## src/rtl/demux_memoria_1x2_8bits.sv

```systemverilog
// rtl/demux_memoria_1x2_8bits.sv - de-interleaves one word stream into two FWFT lane FIFOs
// Optional macro DEMUX_DROP_CNT_EN adds the saturating drop_count output.
module demux_memoria_1x2_8bits #(
    parameter int WIDTH = 8,
    parameter int DEPTH = 4,
    parameter int AW    = 2
) (
    input  logic             clk,
    input  logic             reset,
    input  logic [WIDTH-1:0] data_in,
    input  logic             valid_in,
    input  logic             pop0,
    input  logic             pop1,
    output logic [WIDTH-1:0] data_out0,
    output logic [WIDTH-1:0] data_out1,
    output logic             valid_out0,
    output logic             valid_out1,
    output logic             full0,
    output logic             full1,
`ifdef DEMUX_DROP_CNT_EN
    output logic             overflow,
    output logic [7:0]       drop_count
`else
    output logic             overflow
`endif
);

    localparam logic [AW:0]   C_FULL    = (AW+1)'(DEPTH);
    localparam logic [AW:0]   C_CNT_ONE = (AW+1)'(1);
    localparam logic [AW-1:0] C_PTR_ONE = AW'(1);

    logic             r_sel;
    logic             r_overflow;
    logic [WIDTH-1:0] r_mem    [2][DEPTH];
    logic [AW-1:0]    r_rd_ptr [2];
    logic [AW-1:0]    r_wr_ptr [2];
    logic [AW:0]      r_count  [2];

    logic [1:0] w_pop_req;
    logic [1:0] w_valid;
    logic [1:0] w_full;
    logic [1:0] w_push;
    logic [1:0] w_pop;
    logic [1:0] w_wr;
    logic [1:0] w_drop;

    assign w_pop_req = {pop1, pop0};

    // A full lane still accepts a word when its head is popped in the same cycle.
    always_comb begin
        w_valid = '0;
        w_full  = '0;
        w_push  = '0;
        w_pop   = '0;
        w_wr    = '0;
        w_drop  = '0;
        for (int l = 0; l < 2; l++) begin
            w_valid[l] = (r_count[l] != '0);
            w_full[l]  = (r_count[l] == C_FULL);
            w_push[l]  = valid_in && (r_sel == 1'(l));
            w_pop[l]   = w_pop_req[l] && w_valid[l];
            w_wr[l]    = w_push[l] && (!w_full[l] || w_pop[l]);
            w_drop[l]  = w_push[l] && w_full[l] && !w_pop[l];
        end
    end

    always_ff @(posedge clk) begin
        if (reset) begin
            r_sel      <= 1'b0;
            r_overflow <= 1'b0;
            for (int l = 0; l < 2; l++) begin
                r_rd_ptr[l] <= '0;
                r_wr_ptr[l] <= '0;
                r_count[l]  <= '0;
            end
        end else begin
            // Select advances on every valid word, dropped or not, to stay aligned with the mux.
            if (valid_in) begin
                r_sel <= ~r_sel;
            end
            if (|w_drop) begin
                r_overflow <= 1'b1;
            end
            for (int l = 0; l < 2; l++) begin
                if (w_wr[l]) begin
                    r_mem[l][r_wr_ptr[l]] <= data_in;
                    r_wr_ptr[l]           <= r_wr_ptr[l] + C_PTR_ONE;
                end
                if (w_pop[l]) begin
                    r_rd_ptr[l] <= r_rd_ptr[l] + C_PTR_ONE;
                end
                case ({w_wr[l], w_pop[l]})
                    2'b10:   r_count[l] <= r_count[l] + C_CNT_ONE;
                    2'b01:   r_count[l] <= r_count[l] - C_CNT_ONE;
                    default: r_count[l] <= r_count[l];
                endcase
            end
        end
    end

`ifdef DEMUX_DROP_CNT_EN
    logic [7:0] r_drop_count;

    always_ff @(posedge clk) begin
        if (reset) begin
            r_drop_count <= 8'h00;
        end else if ((|w_drop) && (r_drop_count != 8'hFF)) begin
            r_drop_count <= r_drop_count + 8'h01;
        end
    end

    assign drop_count = r_drop_count;
`endif

    assign data_out0  = w_valid[0] ? r_mem[0][r_rd_ptr[0]] : '0;
    assign data_out1  = w_valid[1] ? r_mem[1][r_rd_ptr[1]] : '0;
    assign valid_out0 = w_valid[0];
    assign valid_out1 = w_valid[1];
    assign full0      = w_full[0];
    assign full1      = w_full[1];
    assign overflow   = r_overflow;

endmodule

```

## config.mk

```make
export PLATFORM = asap7
export DESIGN_NAME = demux_memoria_1x2_8bits
export DESIGN_NICKNAME = d
export VERILOG_FILES = /design/src/rtl/demux_memoria_1x2_8bits.sv
export SDC_FILE = /design/constraint.sdc
export NUM_CORES = 1
export LEC_CHECK = 0
export BUFFER_PORTS_ARGS = -buffer_cell BUFx2_ASAP7_75t_R
export CAP_MARGIN = 20
export CORE_ASPECT_RATIO = 0.9
export CORE_MARGIN = 0.5
export CORE_UTILIZATION = 50
export CORNER = WC
export CTS_CLUSTER_SIZE = 24
export DETAILED_ROUTE_END_ITERATION = 8
export GPL_ROUTABILITY_DRIVEN = 0
export GPL_TIMING_DRIVEN = 0
export PLACE_DENSITY_LB_ADDON = 0.1
export SLEW_MARGIN = 20
export SYNTH_ARGS = -nofsm -noshare
export SYNTH_HDL_FRONTEND = slang
export SYNTH_SLANG_ARGS = --single-unit
export TNS_END_PERCENT = 50
```

## constraint.sdc

```tcl
# times in ps, capacitances in fF
create_clock -name clk -period 350 [get_ports clk]
set_input_delay 52.5 -clock clk [delete_from_list [all_inputs] [get_ports clk]]
set_output_delay 52.5 -clock clk [all_outputs]
set_load 0.5 [all_outputs]
```

## asap7_excerpts/config.mk

```make
# Excerpt of asap7/config.mk
# The design's config.mk overrides what is set with ?=.
export DONT_USE_CELLS          = *x1p*_ASAP7* *xp*_ASAP7*
export DONT_USE_CELLS          += SDF* ICG*
export IO_PLACER_H             ?= M4
export IO_PLACER_V             ?= M5
export PLACE_DENSITY ?= 0.60
export MIN_ROUTING_LAYER       ?= M2
export MIN_CLK_ROUTING_LAYER   ?= M4
export MAX_ROUTING_LAYER       ?= M7
```

## asap7_excerpts/tech.lef

```lef
# Excerpt of asap7/lef/asap7_tech_1x_201209.lef
LAYER M1
  TYPE ROUTING ;
  DIRECTION VERTICAL ;
  PITCH 0.036 ;
  WIDTH 0.018 ;
END M1
LAYER M2
  TYPE ROUTING ;
  DIRECTION HORIZONTAL ;
  WIDTH 0.018 ;
  PITCH 0.045 0.036 ;
END M2
LAYER M3
  TYPE ROUTING ;
  DIRECTION VERTICAL ;
  PITCH 0.036 ;
  WIDTH 0.018 ;
END M3
LAYER M4
  TYPE ROUTING ;
  DIRECTION HORIZONTAL ;
  PITCH 0.048 ;
  WIDTH 0.024 ;
END M4
LAYER M5
  TYPE ROUTING ;
  DIRECTION VERTICAL ;
  PITCH 0.048 ;
  WIDTH 0.024 ;
END M5
LAYER M6
  TYPE ROUTING ;
  DIRECTION HORIZONTAL ;
  PITCH 0.064 ;
  WIDTH 0.032 ;
END M6
LAYER M7
  TYPE ROUTING ;
  DIRECTION VERTICAL ;
  PITCH 0.064 ;
  WIDTH 0.032 ;
  TYPE ROUTING ;
  DIRECTION VERTICAL ;
END M7
# Excerpt of asap7/lef/asap7sc7p5t_28_R_1x_220121a.lef
SITE asap7sc7p5t
  CLASS CORE ;
  SIZE 0.054 BY 0.270 ;
END asap7sc7p5t
```

## asap7_excerpts/setRC.tcl

```tcl
# Excerpt of asap7/setRC.tcl
# kohm/um and fF/um, for estimates until the routed wires are extracted.
set_layer_rc -layer M2 -resistance 4.62311E-02 -capacitance 1.84542E-01
set_layer_rc -layer M3 -resistance 3.63251E-02 -capacitance 1.53955E-01
set_layer_rc -layer M4 -resistance 2.03083E-02 -capacitance 1.89434E-01
set_layer_rc -layer M5 -resistance 1.93005E-02 -capacitance 1.71593E-01
set_layer_rc -layer M6 -resistance 1.18619E-02 -capacitance 1.76146E-01
set_layer_rc -layer M7 -resistance 1.25311E-02 -capacitance 1.47030E-01
set_wire_rc -signal -resistance 3.23151E-02 -capacitance 1.73323E-01
set_wire_rc -clock -resistance 5.13971E-02 -capacitance 1.44549E-01
```

## asap7_excerpts/cells.lib

```liberty
/* Excerpt of the cell library that the flow read, with its values unchanged. Cells: for some kinds
   of gate, the type with the most total area after synthesis of run 1. Some cells of the worst
   setup path after synthesis of run 1 are included. Delay tables are given for some arcs of that
   path, cut to the rows and columns near its slews and loads. Units and nominal conditions, the
   same in each file, are given once. Other cells, attributes and tables are omitted. */
/* asap7/lib/NLDM/asap7sc7p5t_AO_RVT_SS_nldm_211120.lib.gz */
library (asap7sc7p5t_AO_RVT_SS_nldm_211120) {
  delay_model : table_lookup;
  capacitive_load_unit (1,ff);
  leakage_power_unit : "1pW";
  time_unit : "1ps";
  voltage_unit : "1V";
  nom_temperature : 100;
  nom_voltage : 0.63;
  operating_conditions (PVT_0P63V_100C) {
    process : 1;
    temperature : 100;
    voltage : 0.63;
  }
  lu_table_template (delay_template_7x7_x1) {
    variable_1 : input_net_transition;
    variable_2 : total_output_net_capacitance;
  }
  cell (AO211x2_ASAP7_75t_R) {
    area : 0.23328;
    pin (Y) {
      direction : output;
      function : "(A1 * A2) + (B) + (C)";
      max_capacitance : 92.16;
      timing () {
        related_pin : "A1";
        timing_sense : positive_unate;
        timing_type : combinational;
        cell_fall (delay_template_7x7_x1) {
          index_1 ("5, 10, 20");
          index_2 ("1.44, 2.88, 5.76");
          values ( \
            "36.1229, 41.3929, 50.0341", \
            "37.4046, 42.6757, 51.2998", \
            "39.4291, 44.7, 53.3234" \
          );
        }
      }
    }
    pin (A1) {
      direction : input;
      capacitance : 0.843544;
      rise_capacitance : 0.834482;
      fall_capacitance : 0.843544;
    }
    pin (A2) {
      direction : input;
      capacitance : 0.793978;
      rise_capacitance : 0.789468;
      fall_capacitance : 0.793978;
    }
    pin (B) {
      direction : input;
      capacitance : 0.768002;
      rise_capacitance : 0.759513;
      fall_capacitance : 0.768002;
    }
    pin (C) {
      direction : input;
      capacitance : 0.807729;
      rise_capacitance : 0.807729;
      fall_capacitance : 0.805662;
    }
  }
}
/* asap7/lib/NLDM/asap7sc7p5t_INVBUF_RVT_SS_nldm_220122.lib.gz */
library (asap7sc7p5t_INVBUF_RVT_SS_nldm_211120) {
  lu_table_template (delay_template_7x7_x1) {
    variable_1 : input_net_transition;
    variable_2 : total_output_net_capacitance;
  }
  cell (BUFx6f_ASAP7_75t_R) {
    area : 0.1458;
    pin (Y) {
      direction : output;
      function : "A";
      max_capacitance : 184.32;
      timing () {
        related_pin : "A";
        timing_sense : positive_unate;
        timing_type : combinational;
        cell_fall (delay_template_7x7_x1) {
          index_1 ("20, 40, 80");
          index_2 ("5.76, 11.52");
          values ( \
            "32.1925, 37.8381", \
            "39.0962, 44.7122", \
            "49.4843, 55.4354" \
          );
        }
      }
    }
    pin (A) {
      direction : input;
      capacitance : 1.11924;
      rise_capacitance : 1.11924;
      fall_capacitance : 1.11802;
    }
  }
}
/* asap7/lib/NLDM/asap7sc7p5t_OA_RVT_SS_nldm_211120.lib.gz */
library (asap7sc7p5t_OA_RVT_SS_nldm_211120) {
  cell (OA21x2_ASAP7_75t_R) {
    area : 0.10206;
    leakage_power () {
      value : 2495.68;
    }
    pin (Y) {
      direction : output;
      function : "(A1 * B) + (A2 * B)";
      max_capacitance : 92.16;
    }
    pin (A1) {
      direction : input;
      capacitance : 0.513005;
      rise_capacitance : 0.508331;
      fall_capacitance : 0.513005;
    }
    pin (A2) {
      direction : input;
      capacitance : 0.542924;
      rise_capacitance : 0.542924;
      fall_capacitance : 0.542145;
    }
    pin (B) {
      direction : input;
      capacitance : 0.531608;
      rise_capacitance : 0.531608;
      fall_capacitance : 0.525547;
    }
  }
}
/* asap7/lib/NLDM/asap7sc7p5t_SEQ_RVT_SS_nldm_220123.lib */
library (asap7sc7p5t_SEQ_RVT_SS_nldm_220123) {
  lu_table_template (delay_template_7x7) {
    variable_1 : input_net_transition;
    variable_2 : total_output_net_capacitance;
  }
  cell (DFFHQNx1_ASAP7_75t_R) {
    area : 0.2916;
    leakage_power () {
      value : 3148.24;
    }
    pin (QN) {
      direction : output;
      function : "IQN";
      max_capacitance : 46.08;
      timing () {
        related_pin : "CLK";
        timing_sense : non_unate;
        timing_type : rising_edge;
        cell_fall (delay_template_7x7) {
          index_1 ("5, 10");
          index_2 ("1.44, 2.88, 5.76");
          values ( \
            "77.2515, 90.3294, 109.369", \
            "79.0601, 92.1511, 111.196" \
          );
        }
      }
    }
    pin (CLK) {
      direction : input;
      capacitance : 0.446638;
      rise_capacitance : 0.446567;
      fall_capacitance : 0.446638;
    }
    pin (D) {
      direction : input;
      capacitance : 0.524726;
      rise_capacitance : 0.524726;
      fall_capacitance : 0.518657;
    }
    ff (IQN,IQNN) {
      clocked_on : "CLK";
      next_state : "!D";
    }
  }
}
/* asap7/lib/NLDM/asap7sc7p5t_SIMPLE_RVT_SS_nldm_211120.lib.gz */
library (asap7sc7p5t_SIMPLE_RVT_SS_nldm_211120) {
  lu_table_template (delay_template_7x7_x1) {
    variable_1 : input_net_transition;
    variable_2 : total_output_net_capacitance;
  }
  cell (AND3x1_ASAP7_75t_R) {
    area : 0.08748;
    leakage_power () {
      value : 1507.8;
    }
    pin (Y) {
      direction : output;
      function : "(A * B * C)";
      max_capacitance : 46.08;
    }
    pin (A) {
      direction : input;
      capacitance : 0.548668;
      rise_capacitance : 0.547046;
      fall_capacitance : 0.548668;
    }
    pin (B) {
      direction : input;
      capacitance : 0.511133;
      rise_capacitance : 0.511133;
      fall_capacitance : 0.501984;
    }
    pin (C) {
      direction : input;
      capacitance : 0.510343;
      rise_capacitance : 0.510343;
      fall_capacitance : 0.499426;
    }
  }
  cell (NAND2x1_ASAP7_75t_R) {
    area : 0.08748;
    leakage_power () {
      value : 1019.9;
    }
    pin (Y) {
      direction : output;
      function : "(!A) + (!B)";
      max_capacitance : 46.08;
    }
    pin (A) {
      direction : input;
      capacitance : 0.924899;
      rise_capacitance : 0.924899;
      fall_capacitance : 0.89242;
    }
    pin (B) {
      direction : input;
      capacitance : 0.924444;
      rise_capacitance : 0.924352;
      fall_capacitance : 0.924444;
    }
  }
  cell (NOR3x2_ASAP7_75t_R) {
    area : 0.2916;
    pin (Y) {
      direction : output;
      function : "(!A * !B * !C)";
      max_capacitance : 92.16;
      timing () {
        related_pin : "B";
        timing_sense : negative_unate;
        timing_type : combinational;
        cell_rise (delay_template_7x7_x1) {
          index_1 ("5, 10, 20");
          index_2 ("1.44, 2.88, 5.76");
          values ( \
            "17.0301, 21.7391, 31.044", \
            "18.5067, 23.2497, 32.5885", \
            "21.0559, 25.8162, 35.2014" \
          );
        }
      }
    }
    pin (A) {
      direction : input;
      capacitance : 2.50344;
      rise_capacitance : 2.50344;
      fall_capacitance : 2.49566;
    }
    pin (B) {
      direction : input;
      capacitance : 2.43679;
      rise_capacitance : 2.37101;
      fall_capacitance : 2.43679;
    }
    pin (C) {
      direction : input;
      capacitance : 2.24021;
      rise_capacitance : 2.15452;
      fall_capacitance : 2.24021;
    }
  }
}
```

### Use of the excerpt's cells after synthesis of run 1

Cells by type
* DFFHQNx1: number 80, area 23.328 um2
* OA21x2: number 50, area 5.103 um2
* NAND2x1: number 43, area 3.762 um2
* AND3x1: number 40, area 3.499 um2
* NOR3x2: number 3, area 0.875 um2
* BUFx6f: number 4, area 0.583 um2
* AO211x2: number 1, area 0.233 um2
* types not in the excerpt (24): number 267, area 24.159 um2
* all cells: number 488, area 61.542 um2

### Worst setup path after synthesis of run 1, arc by arc

Ideal clock, no wire load.

* kind: flip-flop to flip-flop
* clock arrival at the launching flip-flop: 0.0 ps

Arcs
* DFFHQNx1: pins CLK->QN, edge in and out rise->fall, input transition 0.0 ps, fanout 6, output load 4.29 fF, cell delay 97.8 ps, arrival at the output 97.8 ps
* AND2x2: pins B->Y, edge in and out fall->fall, input transition 68.0 ps, fanout 3, output load 1.83 fF, cell delay 50.0 ps, arrival at the output 147.8 ps
* AO211x2: pins A1->Y, edge in and out fall->fall, input transition 19.1 ps, fanout 3, output load 2.13 fF, cell delay 41.8 ps, arrival at the output 189.6 ps
* BUFx6f: pins A->Y, edge in and out fall->fall, input transition 20.3 ps, fanout 10, output load 7.80 fF, cell delay 34.3 ps, arrival at the output 223.9 ps
* BUFx12f: pins A->Y, edge in and out fall->fall, input transition 20.4 ps, fanout 10, output load 11.27 fF, cell delay 32.5 ps, arrival at the output 256.4 ps
* NOR3x2: pins B->Y, edge in and out fall->rise, input transition 17.7 ps, fanout 8, output load 4.34 fF, cell delay 30.0 ps, arrival at the output 286.4 ps
* OA21x2: pins A2->Y, edge in and out rise->rise, input transition 48.6 ps, fanout 1, output load 0.52 fF, cell delay 39.2 ps, arrival at the output 325.6 ps

* arrival: 325.6 ps
* data required time: 321.6 ps
* path slack: -4.0 ps

==> out/metrics.yaml, run 1 <==
status: "finished with violations"
violations: "negative setup slack"
stdcell_area_um2: 73.4
cp-start-kind: "flop"
hold_viol: 0
regToRegSetupSlack_ps: -33
synth_comb_area_leader: "simple AND/OR/NAND/NOR gates"
start_util_pct: 51.7
worst-slew-pin-transition_ps: 192
critPathKind: "flop to output port"
synth_ff_type: "DFFHQNx1"
final_nets: 576
setup.worst_path.end_class: "output port"
ys_warn_count: 1
final_layout_size_suffix_gt1_share_pct: 46.9
insertedDiodeCount: 0
yosys.area.top_type_share_pct: 37.9
layout_common_cells: "DFFHQNx1, INVx1, OA21x2"
reg2reg_depth: 7
ys_seq_area_share_pct: 37.9
place_inst: 595
clk_latency_ps: 94
grt_max_degree: 13
wl_m2_um: 573
grt_pass1_wl_mm: 2.05
final-seq-area_um2: 23.3
synthArstFlopShare_pct: 0
r2r-start: "r_count[0][2]$_SDFFCE_PN0P_"
m4_length_um: 126
ys_ff_latch: 80
final_max_slew_viol_count: 0
via_count: 4582
p_per_area_nw_per_um2: 8680
dp_hpwl_um: 848
place_ws_ps: -45.7
drc_errors: 0
slew_headroom_pct: 39.9
syn_area_um2: 61.5
synth_area_per_cell_um2: 0.126
fin_cells: 643
synth_fp_nets: 501
synthDistinctLibCells: 31
ctsHoldBuffers: 0
hold_depth: 3
finalSetupViolCount: 87
drt_iter0_drc: 81
synth_xor_area_share_pct: 1.04
total_power_uw: 637
vdd_drop_max_v: 0.00263
die_x_um: 12.7
min_path_type: "input pin to flop"
coreArea_um2: 119
clockBufferDepth: 2
route.m3.wl_um: 608
leakage_nw: 1010
finalClockSkew_ps: 5.10
rsz0062_at_grt: "true"
multiInputGateArea_um2: 32.1
grt_pass1_vias: 4072
die_h_um: 11.5
synth_area_leaders: "DFFHQNx1, OA21x2, OA211x2"
synth_adder_area_share_pct: 0
arrival_ps: 386
via_per_inst: 7.13
cts_sinks: 80
cap_violations: 0
tritoncts: "done"
cp_max_fo: 6
cts-htree-levels: 3
syn2layout_area_growth_pct: 19.2
fill_cells: 673
mostFrequentLayoutCell: "DFFHQNx1"
dpl_cell_area_um2: 66.0
rr_endpoint: "r_mem[0][5]$_DFFE_PP_"
numCtsBuffers: 9
syn_inst: 488
setup_ws_ps: -88.3
cts_root_buf: "BUFx4"
ant_nets: 0
die_area_um2: 146
critical_path_required_ps: 298
yosys.area_share.simple_pct: 26.8
clock.fmax_mhz: 2280
grt_usage_pct: 11.2
synth_area_leader_cell: "DFFHQNx1"
synth_compound_area_share_pct: 22.9
io_buffers: 31
period_minus_slack_ps: 438
routed.top_layer: "M5"
first_pass_iters: 4
ioPinCount: 34
clk_pin_slew_ps: 36
whs_endpoint: "r_rd_ptr[0][2]$_SDFFCE_PN0P_"
wl_per_cell_um: 2.07
fp-row-count: 38
hp-start: "pop1"
wl_mm: 1.33
period_share_pct: 125
grt_overflow: 0
-- how the worst max path moves through the flow --
stage,startpoint,end
5_1_grt,r_rd_ptr[0][1]$_SDFFCE_PN0P_,data_out0[0]
3_5_place_dp,r_count[1][1]$_DFFE_PP_,r_mem[0][55]$_DFFE_PP_
4_1_cts,r_rd_ptr[0][2]$_SDFFCE_PN0P_,data_out1[2]
2_1_floorplan,r_count[1][1]$_DFFE_PP_,r_mem[0][40]$_DFFE_PP_
3_3_place_gp,r_count[1][1]$_DFFE_PP_,r_mem[0][55]$_DFFE_PP_
6_report,r_rd_ptr[0][2]$_SDFFCE_PN0P_,data_out1[5]
-- area by class of cell --
class / count / share of cell area (%)
plain buffers: 33 / 6.85
clock inverters: 2 / 0.199
well taps: 76 / 3.02
clock buffers: 13 / 1.89
repair buffers: 63 / 8.03
flip-flops and latches: 80 / 31.8
multi-input cells: 302 / 43.7
inverters: 74 / 4.47
-- metal layers --
layer  GRT usage, %  vias up
M1                -     1806
M2             27.9     2461
M3             20.8      281
M4             4.11       34
M5             2.14        0
M6                0        0
M7                0        -
-- synthesized netlist by cell type, types with 4 or more instances --
| cell type | number |
|---|---|
| OA211x2 | 35 |
| AND3x1 | 40 |
| AND2x2 | 13 |
| NOR2x1 | 8 |
| NAND2x1 | 43 |
| OR4x1 | 34 |
| BUFx6f | 4 |
| XNOR2x2 | 4 |
| AO21x1 | 6 |
| DFFHQNx1 | 80 |
| OA21x2 | 50 |
| BUFx12f | 5 |
| OR3x1 | 5 |
| BUFx2 | 21 |
| OR2x2 | 4 |
| NOR3x1 | 4 |
| AND4x1 | 4 |
| OAI21x1 | 4 |
| NAND2x2 | 4 |
| INVx1 | 73 |
| AO21x2 | 30 |
-- worst max-delay path, cell delays in order (launching register included) --
cell	delay, ps
DFFHQNx1	84
BUFx6f	38
BUFx12f	30
NAND2x1	12
OA211x2	58
OA21x2	40
BUFx3	26
-- through the flow --
step / util [%] / hold slack [ps] / setup TNS (ps)
3_5_place_dp: 55.4 / 97.2 / -1956
2_1_floorplan: - / 77.9 / -56.3
3_3_place_gp: 55.4 / 96.9 / -1735
5_1_grt: 61.6 / 1.93 / -3540
4_1_cts: 60.4 / 3.17 / -2433
6_report: 61.6 / 5.12 / -2770
-- cells by family after synthesis --
logic type,Yosys count
buf+inv,107
compound gates,131
simple gates,166
flops,80
xor+xnor,4
-- repair_timing --
item                                   in CTS  in global routing
pin swaps                                  35                 21
setup buffers                              21                  3
cloned                                      5                  4
setup endpoints to repair                  85                 90
gates resized for setup                    60                 21
endpoints found under the hold margin       0                  0
-- flip-flops by register name (all words and copies together) (netlist names) --
name,flops
overflow,1
r_count,6
r_mem,64
r_rd_ptr,4
r_sel,1
r_wr_ptr,4
-- report_power, final --
part | internal [mW] | switching [mW]
logic | 0.118 | 0.0879
registers | 0.281 | 0.0214
clock network | 0.0542 | 0.0729
No activity file was read; power rests on OpenSTA's default activity.
==> inputs of run 2 (changes only) <==
HOLD_SLACK_MARGIN = 15.0   (was default)
==> run 2 against run 1 <==
  * The flow still finishes with violations (negative setup slack)
  * Sequential share of layout area shrank 0.063 points
  * Wire length is the same
  * Critical path depth is the same
  * Fmax grew 0.11%
  * Hold slack gained 18 ps
  * Clock-buffer cell count is the same
  * Clock power is essentially flat
  * Register-to-register slack is essentially flat
  * Combinational power is essentially flat
  * Via count is essentially flat
  * Global-route usage is the same
==> out/metrics.yaml, run 2 (synthesized netlist as in run 1, its figures left out) <==
period_share_pct: 125  # -0.14 points
largest_reg_flops: 64  # unchanged
dp_hpwl_um: 848  # unchanged
finalClockSkew_ps: 4.93  # -0.171 ps
clock.fmax_mhz: 2280  # +0.11%
critPathKind: "flop to output port"
final_nets: 578  # +0.35%
drc_errors: 0  # unchanged
coreArea_um2: 119  # unchanged
setup_ws_ps: -87.8  # +0.487 ps
crit_chain: "BUFx6f > BUFx12f > NAND2x1 > OA211x2 > OA21x2 > BUFx3"
first_pass_iters: 4  # unchanged
rsz0062_at_grt: "true"
cts_sinks: 80  # unchanged
clk_latency_ps: 94  # about the same
hold_viol: 0  # unchanged
m4_length_um: 136  # +7.9%
cp-start-kind: "flop"
clk_pin_slew_ps: 36  # about the same
p_sw_uw: 182  # about the same
cp_max_fo: 6  # unchanged
fill_cells: 671  # -0.30%
p_per_area_nw_per_um2: 8670  # -0.14%
stdcell_area_um2: 73.5  # +0.20%
ioPinCount: 34  # unchanged
swShare_pct: 28.6  # about the same
dpl_cell_area_um2: 66.0  # unchanged
grt_pass1_vias: 4072  # unchanged
cp-startpoint: "r_rd_ptr[0][2]$_SDFFCE_PN0P_"
hp-start: "data_in[7]"
start_util_pct: 51.7  # unchanged
die_x_um: 12.7  # unchanged
slowest_stage: "DFFHQNx1"
via_per_inst: 7.11  # -0.29%
grt_overflow: 0  # unchanged
cts_root_buf: "BUFx4"
ant_nets: 0  # unchanged
mostFrequentLayoutCell: "DFFHQNx1"
slew_headroom_pct: 41.0  # +1.0 points
vdd_drop_max_v: 0.00263  # about the same
pwr-share-seq_pct: 47.5  # about the same
combinationalPowerShare_pct: 32.5  # about the same
layout_common_cells: "DFFHQNx1, INVx1, BUFx2"
cts-htree-levels: 3  # unchanged
tritoncts: "done"
numCtsBuffers: 9  # unchanged
syn2layout_area_growth_pct: 19.5
crit_buf_inv: 3  # unchanged
die_area_um2: 146  # unchanged
cap_violations: 0  # unchanged
p_int_uw: 454  # about the same
fp-row-count: 38  # unchanged
io_buffers: 31  # unchanged
critical_path_required_ps: 298  # about the same
grt_pass1_wl_mm: 2.05  # unchanged
drt_iter0_drc: 83  # +2.5%
place_ws_ps: -45.7  # unchanged
die_h_um: 11.5  # unchanged
clockBufferDepth: 2  # unchanged
clkPwrFrac_pct: 20.0  # about the same
arrival_ps: 385  # about the same
violations: "negative setup slack"
worst-slew-pin-transition_ps: 189  # -3.28 ps
period_minus_slack_ps: 438  # -0.487 ps
min_path_type: "input pin to flop"
setup.worst_path.end_class: "output port"
r2r-start: "r_count[0][2]$_SDFFCE_PN0P_"
via_count: 4583  # +0.022%
wl_per_cell_um: 2.06  # -0.31%
route.m3.wl_um: 605  # -0.49%
crit_family: "compound AO/OA/AOI/OAI gates"
final_max_slew_viol_count: 0  # unchanged
wl_mm: 1.33  # unchanged
critPathMaxStageDelay_ps: 84  # about the same
status: "finished with violations"
grt_usage_pct: 11.2  # unchanged
leakage_nw: 1010  # +0.19%
final_layout_size_suffix_gt1_share_pct: 47.1  # +0.19 points
wl_m2_um: 568  # -0.87%
utilization_pct: 61.7  # +0.12 points
finalSetupViolCount: 87  # unchanged
grt_max_degree: 13  # unchanged
insertedDiodeCount: 0  # unchanged
[run 2: changes by cell type in the layout (fill, tap and decap cells not counted), sizes merged]
cell  delta
BUF      +2
[run 2: worst paths after layout]
kind	slack (ps)	endpoint	depth (start not counted)
worst max register to register	-32	r_mem[0][5]$_DFFE_PP_	7
worst min register to register	96	r_mem[0][7]$_DFFE_PP_	2
worst max-delay path	-88	data_out1[5]	6
worst min-delay path	23	r_mem[0][7]$_DFFE_PP_	3
[run 2: power groups by stage]
stage	Clock [mW]	Combinational [mW]	Sequential, mW
2_1_floorplan	0	0.148	0.309
3_3_place_gp	0	0.176	0.311
3_5_place_dp	0	0.177	0.312
4_1_cts	0.129	0.200	0.303
5_1_grt	0.134	0.217	0.305
6_report	0.127	0.207	0.303
[run 2: routing by layer]
layer  vias to the layer above  track usage (%)  part of all wire, %
M7                           -                0                    0
M6                           0                0                    0
M5                           0             2.14                  1.7
M4                          32             4.11                   10
M3                         282             20.8                   45
M2                        2459             27.9                   43
M1                        1810                -                    -
[run 2: layout make-up]
cell class	count	area, um^2	share of cell area (%)
Inverter	74	3.28	4.46
Buffer	33	5.03	6.84
Sequential cell	80	23.3	31.7
Timing Repair Buffer	65	6.04	8.21
Multi-Input combinational cell	302	32.1	43.6
Clock inverter	2	0.146	0.198
Clock buffer	13	1.39	1.88
Tap cell	76	2.22	3.01
[run 2: what timing repair did]
action	in CTS	in global routing
gates resized for setup	60	21
endpoints found under the setup margin	85	90
gates cloned	5	4
setup buffers	21	3
pin swaps	35	21
hold endpoints to repair	2	0
hold buffers	2	0
[run 2: through the flow]
stage	std cells	setup TNS, ps	power (mW)	hold slack, ps
6_report	645	-2764	0.637	23.2
5_1_grt	645	-3540	0.657	19.0
4_1_cts	638	-2433	0.632	21.1
3_5_place_dp	595	-1956	0.488	97.2
3_3_place_gp	595	-1735	0.487	96.9
2_1_floorplan	488	-56.3	0.457	77.9
[run 2: worst min-delay path, cell delays in order]
cell and delay, ps:
BUFx2 34, AND3x1 27, AO21x1 26
